<file path="src/rtl/fetch_pkg.sv">
`default_nettype none
// +--------------------------------------------------------------------+
// | fetch_pkg: shared widths, buffer entry type and clog2 helper      |
// | rev 1.0                                                            |
// +--------------------------------------------------------------------+
package fetch_pkg;

   localparam int FETCH_XLEN  = 32;
   localparam int FETCH_DEPTH = 2;

   typedef struct packed {
      logic [FETCH_XLEN-1:0] pc;
      logic [FETCH_XLEN-1:0] instr;
      logic                  filled;
   } fetch_entry_t;

   function automatic int clog2(input int value);
      int result;
      result = 0;
      for (int v = value - 1; v > 0; v = v >> 1) begin
         result = result + 1;
      end
      return result;
   endfunction

endpackage
`default_nettype wire

</file>
<file path="src/rtl/fetch_buffer.sv">
`default_nettype none
// +--------------------------------------------------------------------+
// | fetch_buffer: in-order ring pairing fetch PCs with their responses |
// | rev 1.0                                                            |
// +--------------------------------------------------------------------+
module fetch_buffer
   import fetch_pkg::*;
#(
   parameter int DEPTH = FETCH_DEPTH,
   parameter int XLEN  = FETCH_XLEN
) (
   input  logic                  clk,
   input  logic                  rst,
   input  logic                  alloc,
   input  logic [XLEN-1:0]       alloc_pc,
   input  logic                  fill,
   input  logic [XLEN-1:0]       fill_data,
   input  logic                  pop,
   input  logic                  flush,
   output logic [clog2(DEPTH):0] count,
   output logic [clog2(DEPTH):0] inflight,
   output logic                  head_valid,
   output logic [XLEN-1:0]       head_pc,
   output logic [XLEN-1:0]       head_instr
);

   localparam int PW = clog2(DEPTH);
   localparam int CW = PW + 1;

   fetch_entry_t     entries [DEPTH];
   logic [DEPTH-1:0] allocated;
   logic [PW-1:0]    alloc_ptr;
   logic [PW-1:0]    fill_ptr;
   logic [PW-1:0]    head_ptr;

   always_ff @(posedge clk or posedge rst) begin
      if (rst) begin
         allocated <= '0;
         alloc_ptr <= '0;
         fill_ptr  <= '0;
         head_ptr  <= '0;
         count     <= '0;
         for (int i = 0; i < DEPTH; i++) begin
            entries[i] <= '0;
         end
      end else if (flush) begin
         // Only the state bits matter; stale pc/instr are never visible again.
         allocated <= '0;
         alloc_ptr <= '0;
         fill_ptr  <= '0;
         head_ptr  <= '0;
         count     <= '0;
         for (int i = 0; i < DEPTH; i++) begin
            entries[i].filled <= 1'b0;
         end
      end else begin
         if (pop) begin
            allocated[head_ptr]      <= 1'b0;
            entries[head_ptr].filled <= 1'b0;
            head_ptr                 <= head_ptr + PW'(1);
         end
         if (alloc) begin
            allocated[alloc_ptr]      <= 1'b1;
            entries[alloc_ptr].pc     <= alloc_pc;
            entries[alloc_ptr].filled <= 1'b0;
            alloc_ptr                 <= alloc_ptr + PW'(1);
         end
         if (fill) begin
            entries[fill_ptr].instr  <= fill_data;
            entries[fill_ptr].filled <= 1'b1;
            fill_ptr                 <= fill_ptr + PW'(1);
         end
         count <= count + CW'(alloc) - CW'(pop);
      end
   end

   always_comb begin
      inflight = '0;
      for (int i = 0; i < DEPTH; i++) begin
         inflight = inflight + CW'(allocated[i] & ~entries[i].filled);
      end
   end

   assign head_valid = allocated[head_ptr] & entries[head_ptr].filled;
   assign head_pc    = entries[head_ptr].pc;
   assign head_instr = entries[head_ptr].instr;

endmodule
`default_nettype wire

</file>
<file path="src/rtl/fetch_unit.sv">
`default_nettype none
// +--------------------------------------------------------------------+
// | fetch_unit: in-order instruction fetch with branch squash          |
// | rev 1.0                                                            |
// +--------------------------------------------------------------------+
module fetch_unit
   import fetch_pkg::*;
#(
   parameter int DEPTH = FETCH_DEPTH,
   parameter int XLEN  = FETCH_XLEN
) (
   input  logic            clk_pi,
   input  logic            reset_pi,
   input  logic [XLEN-1:0] pc_pi,
   input  logic            isTakenBranch_pi,
   output logic            imem_req_valid_po,
   output logic [XLEN-1:0] imem_req_addr_po,
   input  logic            imem_req_ready_pi,
   input  logic            imem_rsp_valid_pi,
   input  logic [XLEN-1:0] imem_rsp_data_pi,
   output logic            dec_valid_po,
   output logic [XLEN-1:0] dec_pc_po,
   output logic [XLEN-1:0] dec_instr_po,
   input  logic            dec_ready_pi,
   output logic            fetch_stall_po
);

   localparam int CW = clog2(DEPTH) + 1;
   localparam int DW = clog2(2 * DEPTH) + 1;

   logic [CW-1:0] count;
   logic [CW-1:0] inflight;
   logic [DW-1:0] discard;
   logic [DW-1:0] flush_discard;
   logic          accept;
   logic          fill;
   logic          pop;

   // Request gating uses the registered count only, so dec_ready never reaches req_valid.
   assign imem_req_valid_po = ~reset_pi & ~isTakenBranch_pi & (count < CW'(DEPTH));
   assign imem_req_addr_po  = pc_pi;
   assign accept            = imem_req_valid_po & imem_req_ready_pi;
   assign fetch_stall_po    = ~accept;

   assign fill = imem_rsp_valid_pi & ~isTakenBranch_pi & (discard == '0) & (inflight != '0);
   assign pop  = dec_valid_po & dec_ready_pi & ~isTakenBranch_pi;

   fetch_buffer #(
      .DEPTH (DEPTH),
      .XLEN  (XLEN)
   ) u_buffer (
      .clk        (clk_pi),
      .rst        (reset_pi),
      .alloc      (accept),
      .alloc_pc   (pc_pi),
      .fill       (fill),
      .fill_data  (imem_rsp_data_pi),
      .pop        (pop),
      .flush      (isTakenBranch_pi),
      .count      (count),
      .inflight   (inflight),
      .head_valid (dec_valid_po),
      .head_pc    (dec_pc_po),
      .head_instr (dec_instr_po)
   );

   // A response landing on the flush edge belongs to the old path and is consumed here.
   always_comb begin
      flush_discard = discard + DW'(inflight);
      if (imem_rsp_valid_pi && (flush_discard != '0)) begin
         flush_discard = flush_discard - DW'(1);
      end
   end

   always_ff @(posedge clk_pi or posedge reset_pi) begin
      if (reset_pi) begin
         discard <= '0;
      end else if (isTakenBranch_pi) begin
         discard <= flush_discard;
      end else if (imem_rsp_valid_pi && (discard != '0)) begin
         discard <= discard - DW'(1);
      end
   end

   a_no_orphan_rsp : assert property (@(posedge clk_pi) disable iff (reset_pi)
      !(imem_rsp_valid_pi && !isTakenBranch_pi && (discard == '0) && (inflight == '0)));

endmodule
`default_nettype wire

</file>
<file path="config.mk">
export PLATFORM = ihp-sg13g2
export DESIGN_NAME = fetch_unit
export DESIGN_NICKNAME = d
export VERILOG_FILES = /design/src/rtl/fetch_pkg.sv /design/src/rtl/fetch_buffer.sv /design/src/rtl/fetch_unit.sv
export SDC_FILE = /design/constraint.sdc
export NUM_CORES = 1
export LEC_CHECK = 0
export ABC_AREA = 1
export BUFFER_PORTS_ARGS = -buffer_cell sg13g2_buf_2
export CORE_MARGIN = 35
export CORE_UTILIZATION = 59
export DETAILED_ROUTE_END_ITERATION = 8
export GPL_ROUTABILITY_DRIVEN = 0
export PLACE_DENSITY = 0.89
export SLEW_MARGIN = 0
export SYNTH_ARGS = -nofsm -noshare
export SYNTH_HDL_FRONTEND = slang
export SYNTH_HIERARCHICAL = 1
export SYNTH_SLANG_ARGS = --single-unit
export TNS_END_PERCENT = 50
</file>
<file path="constraint.sdc">
create_clock -name clk_pi -period 6.74 [get_ports clk_pi]
set_input_delay 0.674 -clock clk_pi [delete_from_list [all_inputs] [get_ports clk_pi]]
set_output_delay 0.674 -clock clk_pi [all_outputs]
set_load 0.005 [all_outputs]
</file>
# After elaboration in Yosys (flattened, before gate mapping)
# Index checks and enable logic that the tools add are counted.
[totals]
reg_bits = 140
in_bits = 70
wordCells = 114
[classes]
add_sub_neg = 9
n_lt_le_gt_ge = 11
n_mux = 45
n_bitwise = 22
n_reduce_logical = 15
[ops]
columns = ["operator", "count"]
rows = [
  ["$bwmux W130", 5],
  ["$mux W130", 5],
  ["$demux W65 S1", 5],
  ["$mux W65", 4],
  ["$mux W33", 1],
  ["$mux W1", 15],
  ["$mux W2", 5],
  ["$not A1 Y2", 5],
  ["$reduce_bool A2 Y1", 5],
  ["$and A1 B1 Y1", 9],
  ["$mux W3", 3],
  ["$logic_and A1 B1 Y1", 7],
  ["$ge A2 B2 Y1 const B", 3],
  ["$lt A2 B1 Y1 const B", 3],
  ["$reduce_bool A3 Y1", 2],
  ["$sub A3 B1 Y3 const B", 2],
  ["$and A1 B2 Y2", 2],
  ["$lt A1 B2 Y1 const B", 2],
  ["$add A1 B1 Y1 const B", 3],
  ["$add A3 B2 Y3", 1],
  ["$logic_not A3 Y1", 1],
  ["$not A1 Y1", 3],
  ["$add A2 B1 Y2", 1],
  ["$add A2 B2 Y2", 1],
  ["7 further kinds", 9],
]

# Longest topological paths before layout
# Gate-level depths: netlist (run 1).
[depth]
ltp_word = 17
mapped_depth = 13
depth_no_buf = 12

# Hierarchy
# Netlist (run 1), hierarchy kept.
[modules_own_cells]
columns = ["mod", "n_inst", "cells_each", "area_per_inst_um2"]
rows = [
  ["fetch_buffer", 1, 613, 11684.7],
  ["fetch_unit", 1, 92, 836.4],
]

# Worst setup path after synthesis (run 1)
# Ideal clock, no wire load.
[synth_timing]
path_type = "input to output"
from = "input port isTakenBranch_pi"
to = "output port fetch_stall_po"
arrival_ns = 0.904
setup_slack_ns = 5.162
stages = 2
n_path_buf = 0
path_cell_list = "nor3_1 -> nand2_1"
[synth_between]
elab_chain_len = 5
[synth_rtl]
columns = ["item", "line_no", "rtl"]
rows = [
  ["start: declaration", "fetch_unit.sv:15", "input logic isTakenBranch_pi,"],
  ["$not A1 Y1", "fetch_unit.sv:40", "assign imem_req_valid_po = ~reset_pi & ~isTakenBranch_pi & (count < CW'(DEPTH));"],
  ["$and A1 B1 Y1 (2 in series)", "fetch_unit.sv:40", ""],
  ["$and A1 B1 Y1", "fetch_unit.sv:42", "assign accept = imem_req_valid_po & imem_req_ready_pi;"],
  ["$not A1 Y1", "fetch_unit.sv:43", "assign fetch_stall_po = ~accept;"],
  ["end: declaration", "fetch_unit.sv:25", "output logic fetch_stall_po"],
]
# No other way between the ends.

# Final worst setup path (run 1)
[layout_timing]
from = "register u_buffer.head_ptr"
to = "output port dec_pc_po[20]"
[layout_between]
elab_chain_len = 4
[layout_rtl]
columns = ["item", "line_no", "rtl"]
rows = [
  ["start: declaration", "fetch_buffer.sv:34", "logic [PW-1:0] head_ptr;"],
  ["start signal: assignment", "fetch_buffer.sv:60", "head_ptr <= head_ptr + PW'(1);"],
  ["$not A1 Y2 (implied by the code)", "fetch_buffer.sv:85", "assign head_pc = entries[head_ptr].pc;"],
  ["$mux W65 (3 in series)", "--", ""],
  ["end: declaration", "fetch_unit.sv:22", "output logic [XLEN-1:0] dec_pc_po,"],
]
# No other way between the ends. The select of a mux whose other input is x is not followed.

==> impl_metrics.csv, run 1 <==
group,metric,value,unit
drt,drt-vias-per-instance,5.70,
floorplan,die_area,0.0465,mm^2
timing,drv_fanout,1,
timing,max_slew_margin,88.3,%
layout,drive_gt1_share,24.0,%
cts,cts_buffer_depth,3,
setup_path,cpMostUsedCell,"buf_1",
floorplan,io_pins,169,
floorplan,core,0.0203,mm^2
setup_path,crit_fanout,8,
drt,drcViolationCount,0,
floorplan,die_y,216,um
drt,antenna_left,0,
yosys,postSynthAreaPerCell,17.8,um^2
yosys,ys_top_cells_by_count,"160 x nand2_1, 140 x dfrbpq_1, 138 x o21ai_1",
cts,cts_root_buf,"buf_8",
global_routing,grt_pass1_vias,5487,
cts,cts.htree.levels,5,
yosys,synth_top_cell_area_share,54.8,%
floorplan,num_rows,37,
setup_path,crit_slowest_cell,"buf_1",
layout,num_antenna_cells,0,
yosys,synth_ff_type,"dfrbpq_1",
setup_path,crit_arrival,1.64,ns
outcome,status,"complete, but fails checks",
setup_path,max_stage_delay,0.26,ns
drt,wirelength,26.4,mm
power_and_ir_drop,powerDensity,173,mW/mm^2
timing,min_period,2.31,ns
run,timing.max_cap.violations,0,
placed_design,hpwl,20.7,mm
cts,path_clk_slew,0.03,ns
global_routing,track_usage,7.49,%
yosys,yosysMostFrequentCell,"nand2_1",
floorplan,initial_core_util,61.6,%
drt,first_iter_violations,306,
timing,rsz0062_at_grt,"false",
layout,area_delta_synth_final,19.3,%
setup_path,worst-path-buf-inv,4,
layout,nNetsFinal,990,
hold_path,min-delay-path-class,"reg2reg",
cts,clock_latency,0.36,ns
yosys,synthesis.area,0.0125,mm^2
yosys,yosysWarnings,4,
global_routing,overflow,0,
setup_path,cp_top_family,"buffers and inverters",
yosys,ys_ff_latch,140,
timing,setup_viol,0,
floorplan,tapCellCount,0,
outcome,violations,"max-fanout violations",
drt,dr_total_vias,5305,
layout,post-route-util,73.4,%
yosys,ys_types,25,
drt,first_pass_iters,5,
cts,cts.sinks,140,
cts,postCtsSetupRepairBufs,0,
timing,finClkSkew,0.00982,ns
placed_design,portBuffers,168,
cts,post_cts_resized,0,
cts,cts_buffers,49,
drt,routedWlPerCell,28.4,um
power_and_ir_drop,power_leakage,0.466,uW
yosys,seq_area_frac_synth,54.8,%
timing,slew_viol_final,0,
cts,cts_hold_buf,0,
timing,fmax,0.433,GHz
timing,hold_viol,0,
global_routing,grt_pass1_wl,39.2,mm
setup_path,worstPathRequired,6.07,ns
setup_path,end_kind,"primary output",
setup_path,cp-start-kind,"flip-flop",
setup_path,path_cells,"buf_1 -> buf_1 -> buf_1 -> mux2_1 -> buf_2",
timing,tns,0,ns
global_routing,grt_antenna_before_repair,0,
yosys,synthesis.nets,775,
yosys,syn_inst,705,
power_and_ir_drop,peakVddDrop,10.5,mV
timing,min_period_over_period,34.3,%
floorplan,die_w,216,um
cts,tritoncts,"done",
setup_path,critPathKind,"reg2out",
timing,worst_slew_pin_slew,0.294,ns
yosys,synth_area_leaders,"dfrbpq_1 55%, o21ai_1 10%, mux2_1 9.3%",
global_routing,grt_max_degree,17,
yosys,synth_area_leader_cell,"dfrbpq_1",
-- per-layer routing --
layer	routed length, um	global-route usage (%)	share of wire, %	vias to the layer above
Metal4	699	0	2.6	0
Metal5	0	0	0	-
Metal1	-	-	-	2783
Metal2	14200	18.5	54	2414
Metal3	11600	12.1	44	108
-- path summary, 6_finish.rpt --
check	from	slack, ns	endpoint	cells past startpoint
max in group asynchronous	reset_pi	5.15	u_buffer/entries[61]	6
min	u_buffer/entries[101]	0.28	u_buffer/entries[101]	2
min reg2reg	u_buffer/entries[101]	0.28	u_buffer/entries[101]	2
min in group asynchronous	reset_pi	0.57	discard[0]	2
max reg2reg	u_buffer/allocated[1]	4.68	u_buffer/entries[25]	11
max	u_buffer/head_ptr	4.43	dec_pc_po[20]	5
-- cell type report --
cell class              count  area [um^2]
flip-flops and latches    140         6860
fillers                   835         5410
multi-input cells         404         3990
repair buffers            238         2030
clock buffers              49         1500
inverters                  87          483
clock inverters            12         65.3
-- cells by family (layout without fill, tap and decap cells) --
kind of cell | Yosys count | in the layout | share of synthesized area (%)
AOI/OAI and AO/OA | 145 | 145 | 10.5
xor gates and xnor gates | 5 | 5 | 0.580
buffers and inverters | 161 | 386 | 13.4
DFF | 140 | 140 | 54.8
muxes | 64 | 64 | 9.27
and+or+nand+nor | 190 | 190 | 11.5
-- flip-flops by register name (all words and copies together), names as in the netlist --
signal / cells
u_buffer/count: 2
discard: 3
u_buffer/alloc_ptr: 1
u_buffer/entries: 130
u_buffer/fill_ptr: 1
u_buffer/allocated: 2
u_buffer/head_ptr: 1
-- report_power, final --
| group | internal (uW) | switching, uW |
|---|---|---|
| combinational | 127 | 123 |
| sequential | 1270 | 41.9 |
| clock | 708 | 306 |
| total | 2110 | 471 |
-- metrics by stage --
stage / hold WS (ns) / cells / total power, uW / area [um^2] / worst slack (ns)
2_1_floorplan: 0.266 / 705 / 1450 / 12500 / 3.52
3_3_place_gp: 0.277 / 869 / 1560 / 13400 / 4.51
3_5_place_dp: 0.281 / 869 / 1570 / 13400 / 4.43
4_1_cts: 0.288 / 930 / 2590 / 14900 / 4.41
5_1_grt: 0.299 / 930 / 2670 / 14900 / 4.33
6_report: 0.285 / 930 / 2580 / 14900 / 4.43
-- cells in the final DEF, fill, tap and decap left out --
cell,n
nor2_1,6
and3_1,1
inv_2,2
nand2_1,160
nand2b_1,1
buf_16,16
xor2_1,2
nand3_1,11
mux2_1,64
xnor2_1,3
buf_2,168
nand3b_1,2
o21ai_1,138
buf_1,70
a21oi_1,7
nor2b_1,3
nand2_2,2
inv_1,96
inv_4,1
nor3_1,2
dfrbpq_1,140
buf_8,33
nor4_1,1
nor2_2,1
-- worst reg2reg max path, stage by stage, from the launching register on --
cell and delay, ns:
dfrbpq_1 0.18, inv_1 0.05, nor2_1 0.10, nor2b_1 0.23, nor2_1 0.07, nor4_1 0.26, nand3_1 0.30, buf_1 0.17
buf_1 0.15, buf_1 0.15, buf_1 0.15, o21ai_1 0.11
Power figures use the tool's default switching activity.
==> run 2: changes to the inputs <==
CORE_UTILIZATION = 55   (was 59)
PLACE_DENSITY = 0.83   (was 0.89)
clock period = 2.4 ns   (was 6.74 ns; I/O delays follow)
==> impl_metrics.csv, run 2 (synthesis results as in run 1) <==
group,metric,value,unit
drt,dr.max_layer_used,"Metal4",
timing,slew_viol_final,0,
placed_design,hpwl,20.8,mm
timing,finClkSkew,0.00537,ns
layout,final_cell_mix,"173 x buf_2, 160 x nand2_1, 140 x dfrbpq_1, 138 x o21ai_1, 95 x inv_1",
cts,path_clk_slew,0.03,ns
drt,routedWlPerCell,27.8,um
drt,first_pass_iters,4,
drt,antenna_left,0,
cts,tritoncts,"done",
setup_path,end_kind,"primary output",
layout,num_antenna_cells,0,
timing,min_period,1.89,ns
drt,wl_metal3,11.3,mm
hold_path,min-delay-start,"imem_rsp_data_pi[26]",
setup_path,reg2reg_to,"u_buffer/entries[11]",
power_and_ir_drop,p_comb_share,9.7,%
setup_path,regToRegSetupSlack,0.52,ns
layout,nFillCells,1047,
global_routing,grt_max_degree,17,
cts,clock_latency,0.36,ns
run,timing.max_cap.violations,0,
power_and_ir_drop,peakVddDrop,11.9,mV
cts,postCtsSetupRepairBufs,0,
drt,wirelength,26.2,mm
placed_design,dp_slack,0.588,ns
timing,drv_fanout,1,
timing,setup_viol,0,
power_and_ir_drop,power_leakage,0.561,uW
outcome,status,"complete, but fails checks",
timing,hold_slack,0.0703,ns
cts,cts_root_buf,"buf_8",
drt,dr_total_vias,5283,
layout,layout.cells.most_common,"buf_2",
power_and_ir_drop,powerDensity,479,mW/mm^2
layout,drive_gt1_share,24.9,%
floorplan,num_rows,39,
timing,min_period_over_period,78.9,%
setup_path,reg2reg_from,"u_buffer/allocated[1]",
layout,top_register,"u_buffer/entries",
global_routing,grt_pass1_vias,5407,
timing,max_slew_margin,86.4,%
floorplan,initial_core_util,56.4,%
cts,post_cts_resized,0,
placed_design,portBuffers,168,
setup_path,worstPathRequired,2.16,ns
drt,first_iter_violations,187,
hold_path,worst_hold_path.endpoint,"u_buffer/entries[27]",
global_routing,overflow,0,
power_and_ir_drop,p_clk_share,39.2,%
setup_path,cp-start-kind,"flip-flop",
power_and_ir_drop,p_sw,1290,uW
cts,cts_hold_buf,0,
timing,rsz0062_at_grt,"false",
setup_path,r2r_cells,9,
setup_path,crit_arrival,1.65,ns
timing,fmax,0.528,GHz
power_and_ir_drop,p_seq_share,51.1,%
drt,metal4WireLength,573,um
layout,reg_top3,"u_buffer/entries: 130 flops, discard: 3 flops",
power_and_ir_drop,p_int,5920,uW
drt,wl_metal2,14.3,mm
layout,area_delta_synth_final,20.3,%
drt,drcViolationCount,0,
cts,cts.sinks,140,
power_and_ir_drop,switching_share,17.9,%
setup_path,crit_fanout,8,
hold_path,min-delay-path-class,"in2reg",
timing,layout_setup_ws,0.507,ns
hold_path,holdPathStages,3,
setup_path,critPathKind,"reg2out",
floorplan,tapCellCount,0,
global_routing,grt_antenna_before_repair,0,
layout,largest_reg_flops,130,
cts,cts_buffer_depth,3,
global_routing,track_usage,7.10,%
floorplan,die_area,0.0488,mm^2
cts,cts.htree.levels,5,
timing,worst_slew_pin_slew,0.342,ns
layout,nNetsFinal,1001,
floorplan,core,0.0222,mm^2
power_and_ir_drop,p_total,7210,uW
global_routing,grt_pass1_wl,39.2,mm
outcome,violations,"max-fanout violations",
floorplan,die_y,221,um
timing,tns,0,ns
drt,drt-vias-per-instance,5.61,
timing,hold_viol,0,
cts,cts_buffers,49,
floorplan,die_w,221,um
floorplan,io_pins,169,
-- run 2: how the worst max path moves through the flow --
stage                     cells after the start  slack [ns]                  start                   end
final                                         5        0.51      u_buffer/head_ptr      dec_instr_po[26]
after global routing                          9        0.28  u_buffer/allocated[1]  u_buffer/entries[11]
after CTS                                     5        0.47      u_buffer/head_ptr      dec_instr_po[26]
after detailed placement                      9        0.59  u_buffer/allocated[1]  u_buffer/entries[11]
after global placement                        9        0.69  u_buffer/allocated[1]  u_buffer/entries[11]
after floorplan                               1        0.76               reset_pi    u_buffer/alloc_ptr
-- run 2: area by class of cell --
type                    count  area (um^2)  area share, %
clock buffers              49         1500           9.99
clock inverters            12         65.3          0.434
inverters                  87          484           3.22
multi-input cells         404         3990           26.5
flip-flops and latches    140         6860           45.5
repair buffers            249         2160           14.3
-- run 2: worst max-delay path: stages (launching register included) --
cell,delay (ns)
dfrbpq_1,0.31
buf_2,0.21
buf_1,0.18
buf_1,0.26
mux2_1,0.22
buf_2,0.09
-- run 2: power groups by stage --
stage	Sequential (uW)	Combinational [uW]	Clock, uW
5_1_grt	3700	792	2950
6_report	3680	701	2820
2_1_floorplan	3670	395	0
3_3_place_gp	3700	695	0
4_1_cts	3680	720	2840
3_5_place_dp	3700	713	0
-- run 2: per-stage QoR --
stage | area (um^2) | instances | util, %
floorplan | 12500 | 705 | -
global placement | 13500 | 880 | 60.7
detailed placement | 13500 | 880 | 60.7
CTS | 15100 | 941 | 67.8
global route | 15100 | 941 | 67.8
finish | 15100 | 941 | 67.8
-- run 2: metal layers --
layer | up-vias | global-route usage, %
Metal4 | 0 | 0
Metal3 | 83 | 11.1
Metal2 | 2383 | 18.1
Metal5 | - | 0
Metal1 | 2817 | -
==> run 3: changes to the inputs <==
ABC_AREA = 0   (was 1)
PLACE_DENSITY = 0.84   (was 0.83)
clock period = 1.9 ns   (was 2.4 ns; I/O delays follow)
==> impl_metrics.csv, run 3 <==
group,metric,value,unit
setup_path,crit_slowest_cell,"mux2_1",
timing,slew_viol_final,0,
timing,rsz0062_at_grt,"false",
drt,wirelength,26.1,mm
setup_path,crit_path_start,"u_buffer/allocated[0]",
power_and_ir_drop,p_sw,1670,uW
power_and_ir_drop,switching_share,17.8,%
cts,cts_hold_buf,1,
timing,layout_setup_ws,0.131,ns
setup_path,cp_num_cells,10,
drt,routedWlPerCell,35.5,um
yosys,synthesis.area,0.0122,mm^2
cts,cts_buffer_depth,3,
power_and_ir_drop,p_clk_share,38.4,%
timing,tns,0,ns
layout,layout.cells.most_common,"mux2_1",
hold_path,min-delay-start,"imem_rsp_data_pi[24]",
layout,top_register,"u_buffer/entries",
yosys,synth_ff_type,"dfrbpq_1",
setup_path,reg2reg_to,"u_buffer/entries[73]",
yosys,ys_top_cells_by_count,"194 x mux2_1, 140 x dfrbpq_1, 33 x buf_1",
yosys,yosysMostFrequentCell,"mux2_1",
global_routing,grtUsagemetal3,11.2,%
power_and_ir_drop,p_comb_share,11.1,%
timing,finClkSkew,0.00556,ns
timing,min_period_over_period,93.1,%
cts,tritoncts,"done",
cts,cts.sinks,140,
power_and_ir_drop,peakVddDrop,11.3,mV
global_routing,grt_use_metal2,17.6,%
outcome,status,"complete, but fails checks",
cts,postCtsSetupRepairBufs,0,
layout,nNetsFinal,797,
drt,drcViolationCount,0,
global_routing,track_usage,7.06,%
placed_design,dp_cells,674,
drt,first_iter_violations,216,
power_and_ir_drop,p_seq_share,50.5,%
power_and_ir_drop,p_int,7700,uW
layout,final_cells,737,
yosys,synthesis.nets,575,
global_routing,grt_pass1_vias,4975,
yosys,yosysWarnings,4,
yosys,syn_inst,505,
layout,area_delta_synth_final,22.9,%
layout,reg_top3,"u_buffer/entries: 130 flops, discard: 3 flops",
placed_design,hpwl,20.3,mm
hold_path,min-delay-path-class,"in2reg",
floorplan,tapCellCount,0,
floorplan,die_w,219,um
floorplan,die_area,0.0480,mm^2
setup_path,cp_top_family,"simple AND/OR/NAND/NOR gates",
layout,drive_gt1_share,33.0,%
global_routing,grt_pass1_wl,38.2,mm
drt,first_pass_iters,5,
drt,dr_total_vias,4570,
setup_path,cp-start-kind,"flip-flop",
setup_path,reg2reg_from,"u_buffer/allocated[0]",
layout,stdcell_area,0.0150,mm^2
yosys,synth_area_leader_cell,"dfrbpq_1",
yosys,ys_ff_latch,140,
layout,num_antenna_cells,0,
timing,max_slew_margin,86.9,%
global_routing,grt_antenna_before_repair,0,
setup_path,critPathKind,"reg2reg",
placed_design,dp_slack,0.152,ns
setup_path,endpoint,"u_buffer/entries[73]",
timing,fmax,0.565,GHz
yosys,synth_top_cell_area_share,56.0,%
cts,cts_root_buf,"buf_8",
power_and_ir_drop,powerDensity,623,mW/mm^2
floorplan,core,0.0214,mm^2
setup_path,regToRegSetupSlack,0.13,ns
run,timing.max_cap.violations,0,
setup_path,crit_fanout,8,
setup_path,path_cells,"nor2b_1 -> xnor2_1 -> nor2_1 -> nand2b_1 -> nor3_1 -> nor2b_2 -> nor2b_2 -> buf_8 -> buf_1 -> mux2_1",
outcome,violations,"max-fanout violations",
cts,cts.htree.levels,5,
cts,cts_buffers,49,
timing,hold_viol,0,
global_routing,overflow,0,
setup_path,max_stage_delay,0.21,ns
layout,largest_reg_flops,130,
global_routing,grt_use_metal4,0.152,%
setup_path,end_kind,"flip-flop",
placed_design,placed_cell_area,0.0134,mm^2
floorplan,num_rows,38,
timing,drv_fanout,1,
setup_path,crit_arrival,2.01,ns
floorplan,die_y,219,um
timing,setup_viol,0,
drt,drt-vias-per-instance,6.20,
global_routing,grt_max_degree,17,
cts,path_clk_slew,0.02,ns
power_and_ir_drop,p_total,9370,uW
yosys,seq_area_frac_synth,56.0,%
cts,post_cts_resized,0,
floorplan,initial_core_util,57.3,%
drt,antenna_left,0,
power_and_ir_drop,power_leakage,0.535,uW
floorplan,io_pins,169,
yosys,synth_area_leaders,"dfrbpq_1 56%, mux2_1 29%, buf_8 2.5%",
global_routing,grt-busiest-layer,"Metal2",
placed_design,portBuffers,168,
setup_path,worst-path-buf-inv,2,
layout,final_cell_mix,"194 x mux2_1, 182 x buf_2, 140 x dfrbpq_1, 46 x buf_1, 36 x buf_8",
cts,clock_latency,0.37,ns
setup_path,cpMostUsedCell,"nor2b_2",
setup_path,r2r_cells,10,
timing,min_period,1.77,ns
yosys,postSynthAreaPerCell,24.2,um^2
yosys,ys_types,27,
setup_path,worstPathRequired,2.15,ns
timing,worst_slew_pin_slew,0.327,ns
[run 3: changes by cell type after synthesis, moves of 11 or more]
| cell | before | now |
|---|---|---|
| nand2_1 | 160 | 16 |
| mux2_1 | 64 | 194 |
| o21ai_1 | 138 | 13 |
| inv_1 | 84 | 9 |
| nand2b_1 | 1 | 12 |
[run 3: how the worst min path moves through the flow]
stage | endpoint | slack, ns | cells past startpoint
after floorplan | u_buffer/allocated[1] | 0.28 | 2
after global placement | u_buffer/allocated[1] | 0.29 | 2
after detailed placement | u_buffer/allocated[1] | 0.30 | 2
after CTS | u_buffer/entries[25] | 0.002 | 2
after global routing | u_buffer/entries[25] | 0.003 | 2
final | u_buffer/entries[25] | 0.02 | 2
[run 3: logic make-up (layout without fill, tap and decap cells)]
logic type,after synthesis,in the layout,synth area share (%)
AO/OA/AOI/OAI,28,28,2.18
XOR/XNOR,6,6,0.712
buffers and inverters,73,305,7.65
flip-flops,140,140,56.0
multiplexers,194,194,28.8
AND/OR/NAND/NOR,64,64,4.67
[run 3: power groups by stage]
stage | logic (uW) | registers (uW) | clock network [uW]
after floorplan | 611 | 4710 | 0
after global placement | 1020 | 4740 | 0
after detailed placement | 1050 | 4760 | 0
after CTS | 1060 | 4740 | 3620
after global routing | 1140 | 4770 | 3760
final | 1040 | 4730 | 3600
[run 3: per-stage QoR]
stage          util [%]  hold slack (ns)
3_3_place_gp       62.9            0.289
3_5_place_dp       62.9            0.301
5_1_grt            70.4          0.00256
4_1_cts            70.3          0.00156
6_report           70.4           0.0244
2_1_floorplan         -            0.276
[run 3: area by class of cell]
| type | count | area (um^2) |
|---|---|---|
| inverter | 9 | 50.8 |
| multi-input combinational | 292 | 4450 |
| fill | 864 | 6330 |
| timing repair buffer | 235 | 2120 |
| clock inverter | 12 | 65.3 |
| sequential | 140 | 6860 |
| clock buffer | 49 | 1500 |
[run 3: per-layer routing]
| layer | vias up | wire length (um) |
|---|---|---|
| Metal5 | - | 0 |
| Metal3 | 62 | 11400 |
| Metal4 | 0 | 445 |
| Metal2 | 2204 | 14300 |
| Metal1 | 2304 | - |
[run 3: worst register-to-register path, stage delays in order (launching register included)]
cell and delay [ns]:
dfrbpq_1 0.19, nor2b_1 0.14, xnor2_1 0.15, nor2_1 0.08
nand2b_1 0.09, nor3_1 0.15, nor2b_2 0.16, nor2b_2 0.16
buf_8 0.11, buf_1 0.20, mux2_1 0.21
